<file path="src/rtl/status_led_ctrl.sv">
`timescale 1ns/1ps
// -----------------------------------------------------------------------------
// status_led_ctrl
//
// Multi-channel status LED sequencer. Every channel is independently set to
// off, on, blink, or "code" mode. In code mode the channel repeats a burst of
// N pulses followed by a long gap, so a board LED can report a numeric status
// or fault. A single shared prescaler produces a one-cycle tick enable. All
// timing counts ticks, so the block runs entirely on clk with no derived
// clocks.
//
// Ports:
//   clk   in   1              system clock, single domain
//   rstn  in   1              synchronous active-low reset
//   mode  in   2*NUM_CH       per-channel mode, ch i at [2i+1:2i]
//                             0 off, 1 on, 2 blink, 3 code
//   code  in   CODE_W*NUM_CH  per-channel pulse count for code mode,
//                             ch i at [CODE_W*i +: CODE_W]
//   tick  out  1              registered one-cycle prescaler strobe
//   led   out  NUM_CH         registered LED drive, 1 = lit
// -----------------------------------------------------------------------------
module status_led_ctrl #(
    parameter int unsigned NUM_CH     = 2,
    parameter int unsigned TICK_DIV   = 65536,
    parameter int unsigned BLINK_HALF = 128,
    parameter int unsigned ON_TICKS   = 32,
    parameter int unsigned OFF_TICKS  = 32,
    parameter int unsigned GAP_TICKS  = 256,
    parameter int unsigned CODE_W     = 4
) (
    input  logic                       clk,
    input  logic                       rstn,
    input  logic [2*NUM_CH-1:0]        mode,
    input  logic [CODE_W*NUM_CH-1:0]   code,
    output logic                       tick,
    output logic [NUM_CH-1:0]          led
);

    // -------------------------------------------------------------------------
    // Types and derived sizes
    // -------------------------------------------------------------------------
    typedef enum logic [1:0] {
        MODE_OFF   = 2'd0,
        MODE_ON    = 2'd1,
        MODE_BLINK = 2'd2,
        MODE_CODE  = 2'd3
    } mode_e;

    typedef enum logic [1:0] {
        S_IDLE      = 2'd0,
        S_PULSE_ON  = 2'd1,
        S_PULSE_OFF = 2'd2,
        S_GAP       = 2'd3
    } code_state_e;

    localparam int unsigned PRE_W        = $clog2(TICK_DIV);
    localparam int unsigned BLINK_PERIOD = 2 * BLINK_HALF;
    localparam int unsigned BLINK_W      = $clog2(BLINK_PERIOD);

    // The channel timer is shared by all three timed states, so it is sized
    // for the longest of them. A width floor of 1 keeps the degenerate case
    // where every duration is a single tick legal.
    localparam int unsigned MAX_TICKS_OO = (ON_TICKS > OFF_TICKS) ? ON_TICKS : OFF_TICKS;
    localparam int unsigned MAX_TICKS    = (MAX_TICKS_OO > GAP_TICKS) ? MAX_TICKS_OO : GAP_TICKS;
    localparam int unsigned TMR_W        = (MAX_TICKS > 1) ? $clog2(MAX_TICKS) : 1;

    localparam logic [PRE_W-1:0]   PRE_LAST    = PRE_W'(TICK_DIV - 1);
    localparam logic [BLINK_W-1:0] BLINK_LAST  = BLINK_W'(BLINK_PERIOD - 1);
    localparam logic [BLINK_W-1:0] BLINK_HALF_V = BLINK_W'(BLINK_HALF);
    localparam logic [TMR_W-1:0]   ON_LAST     = TMR_W'(ON_TICKS - 1);
    localparam logic [TMR_W-1:0]   OFF_LAST    = TMR_W'(OFF_TICKS - 1);
    localparam logic [TMR_W-1:0]   GAP_LAST    = TMR_W'(GAP_TICKS - 1);

    // -------------------------------------------------------------------------
    // Shared prescaler
    // -------------------------------------------------------------------------
    logic [PRE_W-1:0] pre_cnt_q, pre_cnt_d;
    logic             tick_q, tick_d;

    // NOTE: every variable written in an always_comb gets a default first, so
    // no path can leave it unassigned and infer a latch.
    always_comb begin
        pre_cnt_d = pre_cnt_q + PRE_W'(1);
        if (pre_cnt_q == PRE_LAST) begin
            pre_cnt_d = '0;
        end
    end

    // The strobe is registered from the terminal count, so it appears in the
    // cycle after the counter reaches TICK_DIV-1.
    assign tick_d = (pre_cnt_q == PRE_LAST);

    // NOTE: state registers use non-blocking assignments so all flops sample
    // their inputs at the same edge regardless of statement order.
    always_ff @(posedge clk) begin
        if (!rstn) begin
            pre_cnt_q <= '0;
            tick_q    <= 1'b0;
        end else begin
            pre_cnt_q <= pre_cnt_d;
            tick_q    <= tick_d;
        end
    end

    assign tick = tick_q;

    // -------------------------------------------------------------------------
    // Shared blink counter: one counter keeps all blinking channels in phase.
    // -------------------------------------------------------------------------
    logic [BLINK_W-1:0] blink_cnt_q, blink_cnt_d;
    logic               blink_phase_d;

    always_comb begin
        blink_cnt_d = blink_cnt_q;
        if (tick_q) begin
            if (blink_cnt_q == BLINK_LAST) begin
                blink_cnt_d = '0;
            end else begin
                blink_cnt_d = blink_cnt_q + BLINK_W'(1);
            end
        end
    end

    // Decoded from the next count so the LED register changes on the same
    // edge as the counter itself.
    assign blink_phase_d = (blink_cnt_d < BLINK_HALF_V);

    always_ff @(posedge clk) begin
        if (!rstn) begin
            blink_cnt_q <= '0;
        end else begin
            blink_cnt_q <= blink_cnt_d;
        end
    end

    // -------------------------------------------------------------------------
    // Per-channel code FSM and LED register
    // -------------------------------------------------------------------------
    for (genvar i = 0; i < NUM_CH; i++) begin : g_ch
        mode_e             ch_mode;
        logic [CODE_W-1:0] ch_code;
        logic              code_req;
        code_state_e       state_q, state_d;
        logic [TMR_W-1:0]  timer_q, timer_d;
        logic [CODE_W-1:0] remain_q, remain_d;
        logic              led_q, led_d;

        assign ch_mode  = mode_e'(mode[2*i +: 2]);
        assign ch_code  = code[CODE_W*i +: CODE_W];
        // A zero count in code mode is treated as "nothing to report".
        assign code_req = (ch_mode == MODE_CODE) && (ch_code != '0);

        always_comb begin
            state_d  = state_q;
            timer_d  = timer_q;
            remain_d = remain_q;

            if (ch_mode != MODE_CODE) begin
                // Leaving code mode aborts the sequence on any cycle, not
                // just on a tick, so a later return always starts cleanly.
                state_d = S_IDLE;
                timer_d = '0;
            end else if (tick_q) begin
                case (state_q)
                    S_IDLE: begin
                        if (code_req) begin
                            remain_d = ch_code;
                            timer_d  = '0;
                            state_d  = S_PULSE_ON;
                        end
                    end

                    S_PULSE_ON: begin
                        if (timer_q == ON_LAST) begin
                            timer_d = '0;
                            if (remain_q == CODE_W'(1)) begin
                                state_d = S_GAP;
                            end else begin
                                remain_d = remain_q - CODE_W'(1);
                                state_d  = S_PULSE_OFF;
                            end
                        end else begin
                            timer_d = timer_q + TMR_W'(1);
                        end
                    end

                    S_PULSE_OFF: begin
                        if (timer_q == OFF_LAST) begin
                            timer_d = '0;
                            state_d = S_PULSE_ON;
                        end else begin
                            timer_d = timer_q + TMR_W'(1);
                        end
                    end

                    S_GAP: begin
                        if (timer_q == GAP_LAST) begin
                            timer_d = '0;
                            // The code input is sampled only here and in
                            // IDLE, so changes mid-burst take effect on the
                            // following burst.
                            if (code_req) begin
                                remain_d = ch_code;
                                state_d  = S_PULSE_ON;
                            end else begin
                                state_d = S_IDLE;
                            end
                        end else begin
                            timer_d = timer_q + TMR_W'(1);
                        end
                    end

                    default: begin
                        state_d = S_IDLE;
                        timer_d = '0;
                    end
                endcase
            end
        end

        // LED decode from next state, so the output edge lines up with the
        // state change rather than trailing it by a cycle.
        always_comb begin
            led_d = 1'b0;
            case (ch_mode)
                MODE_OFF:   led_d = 1'b0;
                MODE_ON:    led_d = 1'b1;
                MODE_BLINK: led_d = blink_phase_d;
                MODE_CODE:  led_d = (state_d == S_PULSE_ON);
                default:    led_d = 1'b0;
            endcase
        end

        always_ff @(posedge clk) begin
            if (!rstn) begin
                state_q  <= S_IDLE;
                timer_q  <= '0;
                remain_q <= '0;
                led_q    <= 1'b0;
            end else begin
                state_q  <= state_d;
                timer_q  <= timer_d;
                remain_q <= remain_d;
                led_q    <= led_d;
            end
        end

        assign led[i] = led_q;
    end

endmodule

</file>
<file path="config.mk">
export PLATFORM = asap7
export DESIGN_NAME = status_led_ctrl
export DESIGN_NICKNAME = d
export VERILOG_FILES = /design/src/rtl/status_led_ctrl.sv
export SDC_FILE = /design/constraint.sdc
export NUM_CORES = 1
export LEC_CHECK = 0
export BUFFER_PORTS_ARGS = -buffer_cell BUFx2_ASAP7_75t_R
export CORE_UTILIZATION = 56
export CORNER = BC
export CTS_CLUSTER_SIZE = 40
export DETAILED_ROUTE_END_ITERATION = 10
export HOLD_SLACK_MARGIN = 15.0
export PLACE_DENSITY = 0.72
export SKIP_CTS_REPAIR_TIMING = 1
export SLEW_MARGIN = 20
export SYNTH_ARGS = -nofsm -noshare
export SYNTH_HDL_FRONTEND = slang
export SYNTH_SLANG_ARGS = --single-unit
</file>
<file path="constraint.sdc">
# times in ps, capacitances in fF
create_clock -name clk -period 330 [get_ports clk]
set_input_delay 33 -clock clk [delete_from_list [all_inputs] [get_ports clk]]
set_output_delay 33 -clock clk [all_outputs]
set_load 2 [all_outputs]
</file>
==> results of run 1 <==
through the flow:
step	setup WS [ps]	power (mW)
finish	79.3	0.434
global route	72.0	0.444
CTS	78.7	0.437
detailed placement	80.2	0.288
global placement	82.5	0.287
floorplan	89.1	0.282
layout make-up:
class / instances / area, um2 / share of cell area [%]
sequential: 55 / 16.0 / 34.6
timing repair buffer: 20 / 1.47 / 3.18
multi-input combinational: 236 / 24.6 / 53.1
clock buffer: 6 / 0.802 / 1.73
inverter: 26 / 1.14 / 2.46
clock inverter: 2 / 0.394 / 0.850
tap: 64 / 1.87 / 4.03
worst min-delay path, cell delays in order:
cell and delay (ps):
BUFx2 13, AND3x1 12, AO221x1 16
report_power, final:
part / internal (mW) / leakage [nW] / switching, mW
registers: 0.252 / 9.06 / 0.00174
logic: 0.0121 / 19.2 / 0.0126
clock network: 0.0670 / 0.817 / 0.0881
state kept, by name (all words and copies together), names as in the netlist:
name           flops
g_ch.state_q       4
g_ch.remain_q      8
g_ch.led_q         2
pre_cnt_q         16
tick               1
blink_cnt_q        8
g_ch.timer_q      16
synthesized netlist by cell type:
library cell / n
OR4x1: 12
XNOR2x2: 2
INVx1: 26
AOI211x1: 1
AO32x1: 4
AND3x1: 39
OR3x1: 10
NAND3x1: 2
OR5x1: 4
OAI21x1: 15
AND3x2: 6
OR4x2: 2
OR2x2: 8
AND2x4: 4
OA21x2: 9
AND5x1: 1
AOI221x1: 1
NOR2x1: 11
AO22x1: 4
NOR3x1: 2
OR2x4: 2
AO221x1: 4
OR2x6: 1
AO21x1: 14
AO31x2: 1
DFFHQNx1: 55
OA211x2: 4
NAND2x1: 30
XOR2x2: 7
OAI22x1: 2
OR3x4: 2
OR5x2: 1
AND2x2: 19
BUFx2: 11
AOI21x1: 7
BUFx6f: 1
AND4x1: 3
MAJx2: 2
how the worst min path moves through the flow:
stage | start | endpoint | slack, ps | cells past startpoint
2_1_floorplan | pre_cnt_q[15] | tick | 39 | 1
3_3_place_gp | pre_cnt_q[15] | tick | 41 | 1
3_5_place_dp | pre_cnt_q[15] | tick | 40 | 1
4_1_cts | mode[3] | g_ch[1].led_q | 12 | 3
5_1_grt | mode[0] | g_ch[0].led_q | 15 | 3
6_report | mode[0] | g_ch[0].led_q | 16 | 3
placed cells by master (no fill, tap or decap), drive strengths merged, types with 3 or more instances in the layout:
cell,netlist,layout
OR2,11,11
OA21,9,9
AO221,4,4
OAI21,15,15
AO22,4,4
OR4,14,14
BUF,12,26
AND4,3,3
AO32,4,4
OA211,4,4
AND2,23,23
OR3,12,12
DFFHQN,55,55
AND3,45,45
AOI21,7,7
AO21,14,14
OR5,5,5
NOR2,11,11
INV,26,27
XOR2,7,7
NAND2,30,30
metal layers:
metal / global-route usage (%) / part of all wire, % / vias up
M7: 0 / 0 / -
M6: 0 / 0 / 0
M5: 1.57 / 1.7 / 0
M4: 1.79 / 6.4 / 13
M3: 14.5 / 48 / 127
M2: 17.8 / 44 / 1492
M1: - / - / 1189
cell families after synthesis:
kind of cell,Yosys count,synth area share (%)
buffers and inverters,38,4.88
AO/OA/AOI/OAI,66,17.9
XOR/XNOR,9,3.38
flip-flops,55,37.6
adder cells (fa/ha/maj),2,0.615
AND/OR/NAND/NOR,159,35.6
==> impl_results.md, run 1 <==
* Period utilization at 76.0%
* CP Max Fanout at 11
* Worst skew pair latency at 45 ps
* Max-capacitance violation count at 0
* Filler cells at 403
* Synth cell types at 38
* Clock sinks at 55
* M3 Routed Length at 307 um
* DR iter-0 viols at 69
* DR vias at 2821
* Row Count at 32
* Ant. Diodes at 0
* Mapped Nets at 343
* M4 wire len at 41 um
* Worst path slowest cell: DFFHQNx1
* Critical Path Stages at 6
* Final setup viols at 0
* DIE AREA at 115 um2
* Req. time, crit path at 376 ps
* Reg-to-Reg End: pre_cnt_q[1]
* Post-Syn Instances at 329
* Drt wl/cell at 1.57 um
* Critical path class: register to register
* Startpoint types: register
* CP arrival at 297 ps
* Max-slew headroom at 68.2%
* Skew final at 4.94 ps
* H-tree level count at 2
* First-pass DRT Iterations at 4
* Post-route DRC at 0
* WP buf/inv at 0
* Top-level I/O count at 17
* Vias in the first global route at 2668
* RSZ-0062 raised after global routing: false
* Fraction of layout cells with a size suffix above 1 at 28.4%
* DP HPWL at 475 um
* Most common cell on crit path: OR4x2
* Largest cells by area after synthesis: DFFHQNx1 (38%), AND3x1 (8.0%), NAND2x1 (6.1%)
* Max stage delay on crit path at 56 ps
* Hold Vio Cnt, Final at 0
* Mean Syn Cell Area at 0.130 um2
* I/O Buffers at 16
* Drt via density at 6.90
* Setup crit end: pre_cnt_q[1]
* Status: complete, no violations
* Die W at 10.7 um
* Area grow syn2layout at 8.40%
* Placed insts at 398
* Synth top area share at 37.6%
* Clock slew seen by the registers of the worst setup and hold paths at 40 ps
* Register-to-Register Path Depth at 6
* FMAX at 3990 MHz
* Synthesized area at 42.7 um2
* Worst path top cell family by delay: simple AND/OR/NAND/NOR gates
* FF-to-FF setup slack at 79 ps
* Leak at 29.1 nW
* Fin nets at 358
* Routability cong. at 0.530
* Largest net degree at the start of global routing at 36
* PwrDens at 9370 nW/um2
* Worst Setup SP: pre_cnt_q[0]
* Core area at 75.1 um2
* CP Capture Type: register
* Max IR drop VDD at 3.15 mV
* Min Clock Period, post-route at 251 ps
* Hold Slack at 16.5 ps
* Register area share after synthesis at 37.6%
* Worst reg2reg startpoint: pre_cnt_q[0]
* Final Util at 61.6%
* Antenna-violating nets left at 0
* Final std cell area, no fill at 46.3 um2
* TritonCTS buffer count at 5
* Grt ovf at 0
* Post-Place Cell Area at 44.9 um2
* Final Max Slew Viols at 0
* Fin Setup TNS at 0 ps
* Routed Wire Length at 642 um
* WL M2 at 281 um
* Synthesis Warnings at 1
* Starting Density at 56.9%
* Final Non-Filler Cells at 409
* First-pass GRT wire length at 1120 um
* Area leader, netlist: DFFHQNx1
* CTS tree: done
* Die H at 10.7 um
* Cell Chain, Critical Path: OR5x2, OR4x2, OR4x2, OR2x6, OA21x2, AND2x4
* Synthesized flop and latch total at 55
* Root Driver: BUFx2
* Worst slew pin tran at 102 ps
* Min-Delay Path Class: input pin to register
* Total GRT Usage at 7.32%
* Longest Clk Path Bufs at 2
(Power assumes the default switching activity.)
==> run 2, diff against run 1 <==
--- a/config.mk
+++ b/config.mk
@@ -6,12 +6,12 @@
 export NUM_CORES = 1
 export LEC_CHECK = 0
 export BUFFER_PORTS_ARGS = -buffer_cell BUFx2_ASAP7_75t_R
-export CORE_UTILIZATION = 56
+export CORE_UTILIZATION = 55
 export CORNER = BC
 export CTS_CLUSTER_SIZE = 40
 export DETAILED_ROUTE_END_ITERATION = 10
 export HOLD_SLACK_MARGIN = 15.0
-export PLACE_DENSITY = 0.72
+export PLACE_DENSITY = 0.74
 export SKIP_CTS_REPAIR_TIMING = 1
 export SLEW_MARGIN = 20
 export SYNTH_ARGS = -nofsm -noshare
==> constraint.sdc (replaced) <==
# times in ps, capacitances in fF
create_clock -name clk -period 220 [get_ports clk]
set_input_delay 22 -clock clk [delete_from_list [all_inputs] [get_ports clk]]
set_output_delay 22 -clock clk [all_outputs]
set_load 2 [all_outputs]
==> run 2 against run 1 <==
The flow now finishes with violations (negative setup slack). Critical endpoint is now pre_cnt_q[15]. Combinational power is 91% higher. Worst hold slack better by 0.69 ps. Cell count is 13% higher. Total power is 52% higher.
==> impl_results.md, run 2 (same netlist as run 1, synthesis figures left out) <==
* Final setup viols at 2 (was 0)
* Die W at 10.8 um (was 10.7 um)
* Clock slew seen by the registers of the worst setup and hold paths at 38 ps (was 40 ps)
* Fin nets at 412 (was 358)
* CTS tree: done (unchanged)
* Post-Place Setup Slack at -5.32 ps (was 80.2 ps)
* Hold Slack at 17.1 ps (was 16.5 ps)
* Worst Hold Endpoint: g_ch[1].led_q (was g_ch[0].led_q)
* Hold path depth at 4 (was 3)
* Violations in the final reports: negative setup slack
* Area grow syn2layout at 18.9% (was 8.40%)
* Reg-to-Reg End: pre_cnt_q[15] (was pre_cnt_q[1])
* Top-level I/O count at 17 (unchanged)
* Commonest non-fill, non-tap cells in the layout: DFFHQNx1 (55), BUFx3 (40), AND3x1 (38), BUFx2 (37), NAND2x1 (29) (was DFFHQNx1 (55), AND3x1 (39), NAND2x1 (30), INVx1 (26), BUFx2 (24))
* Hold Vio Cnt, Final at 0 (unchanged)
* Routability cong. at 0.525 (was 0.530)
* Antenna-violating nets left at 0 (unchanged)
* H-tree level count at 2 (unchanged)
* CP Max Fanout at 5 (was 11)
* Worst reg2reg startpoint: pre_cnt_q[0] (unchanged)
* Filler cells at 408 (was 403)
* I/O Buffers at 16 (unchanged)
* Setup ws final at -2.38 ps (was 79.3 ps)
* Clock sinks at 55 (unchanged)
* Drt wl/cell at 1.55 um (was 1.57 um)
* Register-to-Register Path Depth at 7 (was 6)
* Hold Startpoint: mode[2] (was mode[0])
* Final Max Slew Viols at 0 (unchanged)
* Final Power at 0.659 mW (was 0.434 mW)
* Max stage delay on crit path at 43 ps (was 56 ps)
* Die H at 10.8 um (was 10.7 um)
* Longest Clk Path Bufs at 2 (unchanged)
* DR iter-0 viols at 68 (was 69)
* First-pass DRT Iterations at 4 (unchanged)
* Ant. Diodes at 0 (unchanged)
* DP HPWL at 539 um (was 475 um)
* Core area at 75.6 um2 (was 75.1 um2)
* Row Count at 32 (unchanged)
* Req. time, crit path at 255 ps (was 376 ps)
* CP arrival at 257 ps (was 297 ps)
* FF-to-FF setup slack at -2 ps (was 79 ps)
* Biggest regs: g_ch.timer_q: 16 flops, pre_cnt_q: 16 flops (unchanged)
* Vias in the first global route at 2799 (was 2668)
* Fraction of layout cells with a size suffix above 1 at 38.6% (was 28.4%)
* CP Capture Type: register (unchanged)
* Max IR drop VDD at 5.38 mV (was 3.15 mV)
* WP buf/inv at 1 (was 0)
* Root Driver: BUFx2 (unchanged)
* Total GRT Usage at 7.77% (was 7.32%)
* DIE AREA at 117 um2 (was 115 um2)
* Max-capacitance violation count at 0 (unchanged)
* Startpoint types: register (unchanged)
* Worst skew pair latency at 44 ps (was 45 ps)
* Worst path top cell family by delay: simple AND/OR/NAND/NOR gates (unchanged)
* Status: finished, violations left (was complete, no violations)
* TritonCTS buffer count at 5 (unchanged)
* Worst path slowest cell: DFFHQNx1 (unchanged)
* Leak at 35.9 nW (was 29.1 nW)
* Largest net degree at the start of global routing at 27 (was 36)
* Commonest non-fill, non-tap cell in the layout: DFFHQNx1 (unchanged)
* Skew final at 5.26 ps (was 4.94 ps)
* Max-slew headroom at 74.5% (was 68.2%)
* Min-Delay Path Class: input pin to register (unchanged)
* Most common cell on crit path: OR4x2 (unchanged)
* Period utilization at 101% (was 76.0%)
* DR vias at 3079 (was 2821)
* Routed Wire Length at 717 um (was 642 um)
* FMAX at 4500 MHz (was 3990 MHz)
* Starting Density at 56.5% (was 56.9%)
* RSZ-0062 raised after global routing: true (was false)
* Cell Chain, Critical Path: OR5x2, OR4x2, OR4x2, OR2x6, BUFx6f, NAND2x2, AND2x4 (was OR5x2, OR4x2, OR4x2, OR2x6, OA21x2, AND2x4)
* Post-route DRC at 0 (unchanged)
* Critical path class: register to register (unchanged)
* Min Clock Period, post-route at 222 ps (was 251 ps)
* First-pass GRT wire length at 1200 um (was 1120 um)
* PwrDens at 13000 nW/um2 (was 9370 nW/um2)
* Grt ovf at 0 (unchanged)
* Drt via density at 6.65 (was 6.90)
* Worst slew pin tran at 81.6 ps (was 102 ps)
[run 2: cell count changes in the layout (fill, tap and decap cells not counted), sizes merged]
cell and delta:
BUF +54, CKINVDC -1, OA21 +1
[run 2: final cells by class]
class | count | area (um2) | share of cell area, %
Clock buffer | 7 | 0.919 | 1.81
Timing Repair Buffer | 73 | 5.98 | 11.8
Inverter | 26 | 1.14 | 2.24
Clock inverter | 1 | 0.102 | 0.201
Multi-Input combinational cell | 237 | 24.8 | 48.7
Sequential cell | 55 | 16.0 | 31.6
Tap cell | 64 | 1.87 | 3.67
[run 2: worst reg2reg max path, stage delays in order, from the launching register on]
cell      delay [ps]
DFFHQNx1          43
OR5x2             41
OR4x2             37
OR4x2             35
OR2x6             21
BUFx6f            14
NAND2x2            8
AND2x4            15
[run 2: power breakdown]
group	internal (mW)	total, mW	leakage, nW	switching (mW)
logic	0.0246	0.0474	26.0	0.0227
registers	0.378	0.379	9.06	0.00117
clock network	0.107	0.233	0.843	0.125
total	0.510	0.659	35.9	0.149
[run 2: how the worst max path moves through the flow]
stage | start | endpoint | slack (ps) | depth (start not counted)
after global routing | pre_cnt_q[0] | pre_cnt_q[15] | -7 | 7
after detailed placement | pre_cnt_q[4] | pre_cnt_q[15] | -5 | 6
after floorplan | pre_cnt_q[0] | pre_cnt_q[15] | -21 | 7
final | pre_cnt_q[0] | pre_cnt_q[15] | -2 | 7
after CTS | pre_cnt_q[4] | pre_cnt_q[15] | -8 | 6
after global placement | pre_cnt_q[4] | pre_cnt_q[15] | -2 | 6
[run 2: per-stage QoR]
step / instance area [um2] / setup TNS (ps) / util, % / std cells
2_1_floorplan: 42.7 / -206 / - / 329
3_3_place_gp: 48.1 / -7.05 / 63.7 / 435
3_5_place_dp: 48.1 / -47.1 / 63.7 / 435
4_1_cts: 49.1 / -34.0 / 65.0 / 443
5_1_grt: 50.8 / -14.5 / 67.2 / 463
6_report: 50.8 / -4.08 / 67.2 / 463
[run 2: per-layer routing]
metal | vias up | routed length [um] | GRT usage [%]
M1 | 1299 | - | -
M2 | 1643 | 289 | 18.0
M3 | 126 | 370 | 15.9
M4 | 11 | 48 | 2.03
M5 | 0 | 9 | 1.70
M6 | 0 | 0 | 0
M7 | - | 0 | 0
==> run 3, diff against run 2 <==
--- a/config.mk
+++ b/config.mk
@@ -6,7 +6,9 @@
 export NUM_CORES = 1
 export LEC_CHECK = 0
 export BUFFER_PORTS_ARGS = -buffer_cell BUFx2_ASAP7_75t_R
-export CORE_UTILIZATION = 55
+export CELL_PAD_IN_SITES_DETAIL_PLACEMENT = 2
+export CELL_PAD_IN_SITES_GLOBAL_PLACEMENT = 2
+export CORE_UTILIZATION = 37
 export CORNER = BC
 export CTS_CLUSTER_SIZE = 40
 export DETAILED_ROUTE_END_ITERATION = 10
==> run 3 against run 2 <==
The flow now finishes without violations. Core utilization down 22 points. Clock skew down 1.4 ps. Non-clock buffer count up 3. Clock-buffer cell count unchanged. Register-to-register slack better by 7 ps. Critical path type unchanged. Largest power group unchanged. First-iteration DRC count up 40%. Global-route usage down 1.0 points. Worst hold slack worse by 0.34 ps. Cell count up 3.7%. Fmax up 3.2%.
==> impl_results.md, run 3 (same netlist as run 1, synthesis figures left out) <==
* Routed Wire Length at 890 um (was 717 um)
* Final Power at 0.629 mW (was 0.659 mW)
* Hold Slack at 16.8 ps (was 17.1 ps)
* DR vias at 3136 (was 3079)
* Min-Delay Path Class: input pin to register (unchanged)
* Fraction of layout cells with a size suffix above 1 at 39.1% (was 38.6%)
* TritonCTS buffer count at 5 (unchanged)
* Hold path depth at 5 (was 4)
* PwrDens at 12200 nW/um2 (was 13000 nW/um2)
* CTS tree: done (unchanged)
* Post-Place Setup Slack at -5.35 ps (was -5.32 ps)
* Antenna-violating nets left at 0 (unchanged)
* Req. time, crit path at 258 ps (was 255 ps)
* Routability cong. at 0.500 (was 0.525)
* Critical path class: register to register (unchanged)
* Period utilization at 98.0% (was 101%)
* CP Capture Type: register (unchanged)
* Footprint of the multi-input gates at 24.8 um2 (unchanged)
* Leak at 36.1 nW (was 35.9 nW)
* Vias in the first global route at 3161 (was 2799)
* CP Max Fanout at 3 (was 5)
* First-pass GRT wire length at 1460 um (was 1200 um)
* Combinational Power Share at 7.7% (was 7.2%)
* Area grow syn2layout at 20.2% (was 18.9%)
* I/O Buffers at 16 (unchanged)
* Die W at 12.7 um (was 10.8 um)
* Drt via density at 6.53 (was 6.65)
* Top-level I/O count at 17 (unchanged)
* Worst slew pin tran at 76.2 ps (was 81.6 ps)
* Most common cell on crit path: OR4x2 (unchanged)
* Worst reg2reg startpoint: pre_cnt_q[4] (was pre_cnt_q[0])
* First-pass DRT Iterations at 2 (was 4)
* Fin Setup TNS at 0 ps (was -4.08 ps)
* Core area at 113 um2 (was 75.6 um2)
* DP HPWL at 670 um (was 539 um)
* Min Clock Period, post-route at 216 ps (was 222 ps)
* Worst path top cell family by delay: simple AND/OR/NAND/NOR gates (unchanged)
* Max stage delay on crit path at 41 ps (was 43 ps)
* Status: complete, no violations (was finished, violations left)
* FMAX at 4640 MHz (was 4500 MHz)
* Cell Chain, Critical Path: OR5x2, OR4x2, OR4x2, OR2x6, BUFx6f, NAND2x2, AND2x4 (unchanged)
* Fin nets at 415 (was 412)
* Worst path slowest cell: DFFHQNx1 (unchanged)
* Grt ovf at 0 (unchanged)
* Commonest non-fill, non-tap cells in the layout: DFFHQNx1 (55), BUFx3 (43), AND3x1 (38), BUFx2 (32), NAND2x1 (29) (was DFFHQNx1 (55), BUFx3 (40), AND3x1 (38), BUFx2 (37), NAND2x1 (29))
* FF-to-FF setup slack at 4 ps (was -2 ps)
* Worst skew pair latency at 46 ps (was 44 ps)
* Sw Pwr at 0.151 mW (was 0.149 mW)
* Share of power burned in registers at 60.2% (was 57.5%)
* Final Max Slew Viols at 0 (unchanged)
* Clock share of power at 32.1% (was 35.3%)
* Hold Vio Cnt, Final at 0 (unchanged)
* Max IR drop VDD at 5.32 mV (was 5.38 mV)
* Skew final at 3.83 ps (was 5.26 ps)
* Largest net degree at the start of global routing at 19 (was 27)
* Clock slew seen by the registers of the worst setup and hold paths at 24 ps (was 38 ps)
* Final setup viols at 0 (was 2)
* Startpoint types: register (unchanged)
* CP arrival at 253 ps (was 257 ps)
* Hold Startpoint: code[6] (was mode[2])
* Commonest non-fill, non-tap cell in the layout: DFFHQNx1 (unchanged)
* Root Driver: BUFx4 (was BUFx2)
* Internal at 0.478 mW (was 0.510 mW)
* DR iter-0 viols at 95 (was 68)
* DIE AREA at 162 um2 (was 117 um2)
* H-tree level count at 2 (unchanged)
* RSZ-0062 raised after global routing: false (was true)
* Final Util at 45.6% (was 67.2%)
* FF/Latch Area at 16.0 um2 (unchanged)
* Drt wl/cell at 1.85 um (was 1.55 um)
* Max-slew headroom at 76.2% (was 74.5%)
* Worst Hold Endpoint: g_ch[1].remain_q[2] (was g_ch[1].led_q)
* Switching share of power at 24.0% (was 22.6%)
* Reg-to-Reg End: pre_cnt_q[15] (unchanged)
* Biggest regs: g_ch.timer_q: 16 flops, pre_cnt_q: 16 flops (unchanged)
* Ant. Diodes at 0 (unchanged)
* WP buf/inv at 1 (unchanged)
* Post-route DRC at 0 (unchanged)
* Register-to-Register Path Depth at 7 (unchanged)
* Filler cells at 760 (was 408)
* Total GRT Usage at 6.74% (was 7.77%)
* Max-capacitance violation count at 0 (unchanged)
* Setup ws final at 4.44 ps (was -2.38 ps)
* Clock sinks at 55 (unchanged)
* Row Count at 39 (was 32)
* Longest Clk Path Bufs at 2 (unchanged)
* Die H at 12.7 um (was 10.8 um)
* Starting Density at 37.9% (was 56.5%)
==> run 3: power groups by stage <==
stage | Sequential (mW) | Clock [mW] | Combinational (mW)
floorplan | 0.395 | 0 | 0.0283
global placement | 0.394 | 0 | 0.0421
detailed placement | 0.394 | 0 | 0.0425
CTS | 0.378 | 0.205 | 0.0426
global route | 0.378 | 0.215 | 0.0510
finish | 0.378 | 0.202 | 0.0486
==> run 3: per-layer routing <==
| layer | GRT usage, % | up-vias | wire length, um |
|---|---|---|---|
| M5 | 1.92 | 0 | 20 |
| M4 | 1.59 | 12 | 33 |
| M6 | 0 | 0 | 0 |
| M7 | 0 | - | 0 |
| M3 | 14.2 | 69 | 469 |
| M1 | - | 1305 | - |
| M2 | 15.0 | 1750 | 367 |
==> run 3: how the worst max path moves through the flow <==
stage,startpoint,end,slack [ps],depth (start not counted)
final,pre_cnt_q[4],pre_cnt_q[15],4,7
after global routing,pre_cnt_q[0],pre_cnt_q[15],1,7
after CTS,pre_cnt_q[4],pre_cnt_q[15],-5,6
after detailed placement,pre_cnt_q[4],pre_cnt_q[15],-5,6
after global placement,pre_cnt_q[3],pre_cnt_q[15],-4,6
after floorplan,pre_cnt_q[0],pre_cnt_q[15],-21,7
==> run 3: tightest hold or removal path, stage by stage <==
cell and delay (ps):
BUFx2 10, BUFx2 13, AO21x1 15, NAND2x1 8
AOI21x1 7
==> run 3: area by class of cell <==
type / count / share of cell area [%]
timing repair buffer: 76 / 12.3
clock buffer: 7 / 1.36
tap: 78 / 4.43
clock inverter: 1 / 0.199
sequential: 55 / 31.3
inverter: 26 / 2.22
multi-input combinational: 237 / 48.2
==> run 3: metrics by stage <==
step | area, um2 | std cells
after floorplan | 42.7 | 329
after global placement | 48.9 | 453
after detailed placement | 48.9 | 453
after global routing | 51.3 | 480
final | 51.3 | 480
after CTS | 49.7 | 461
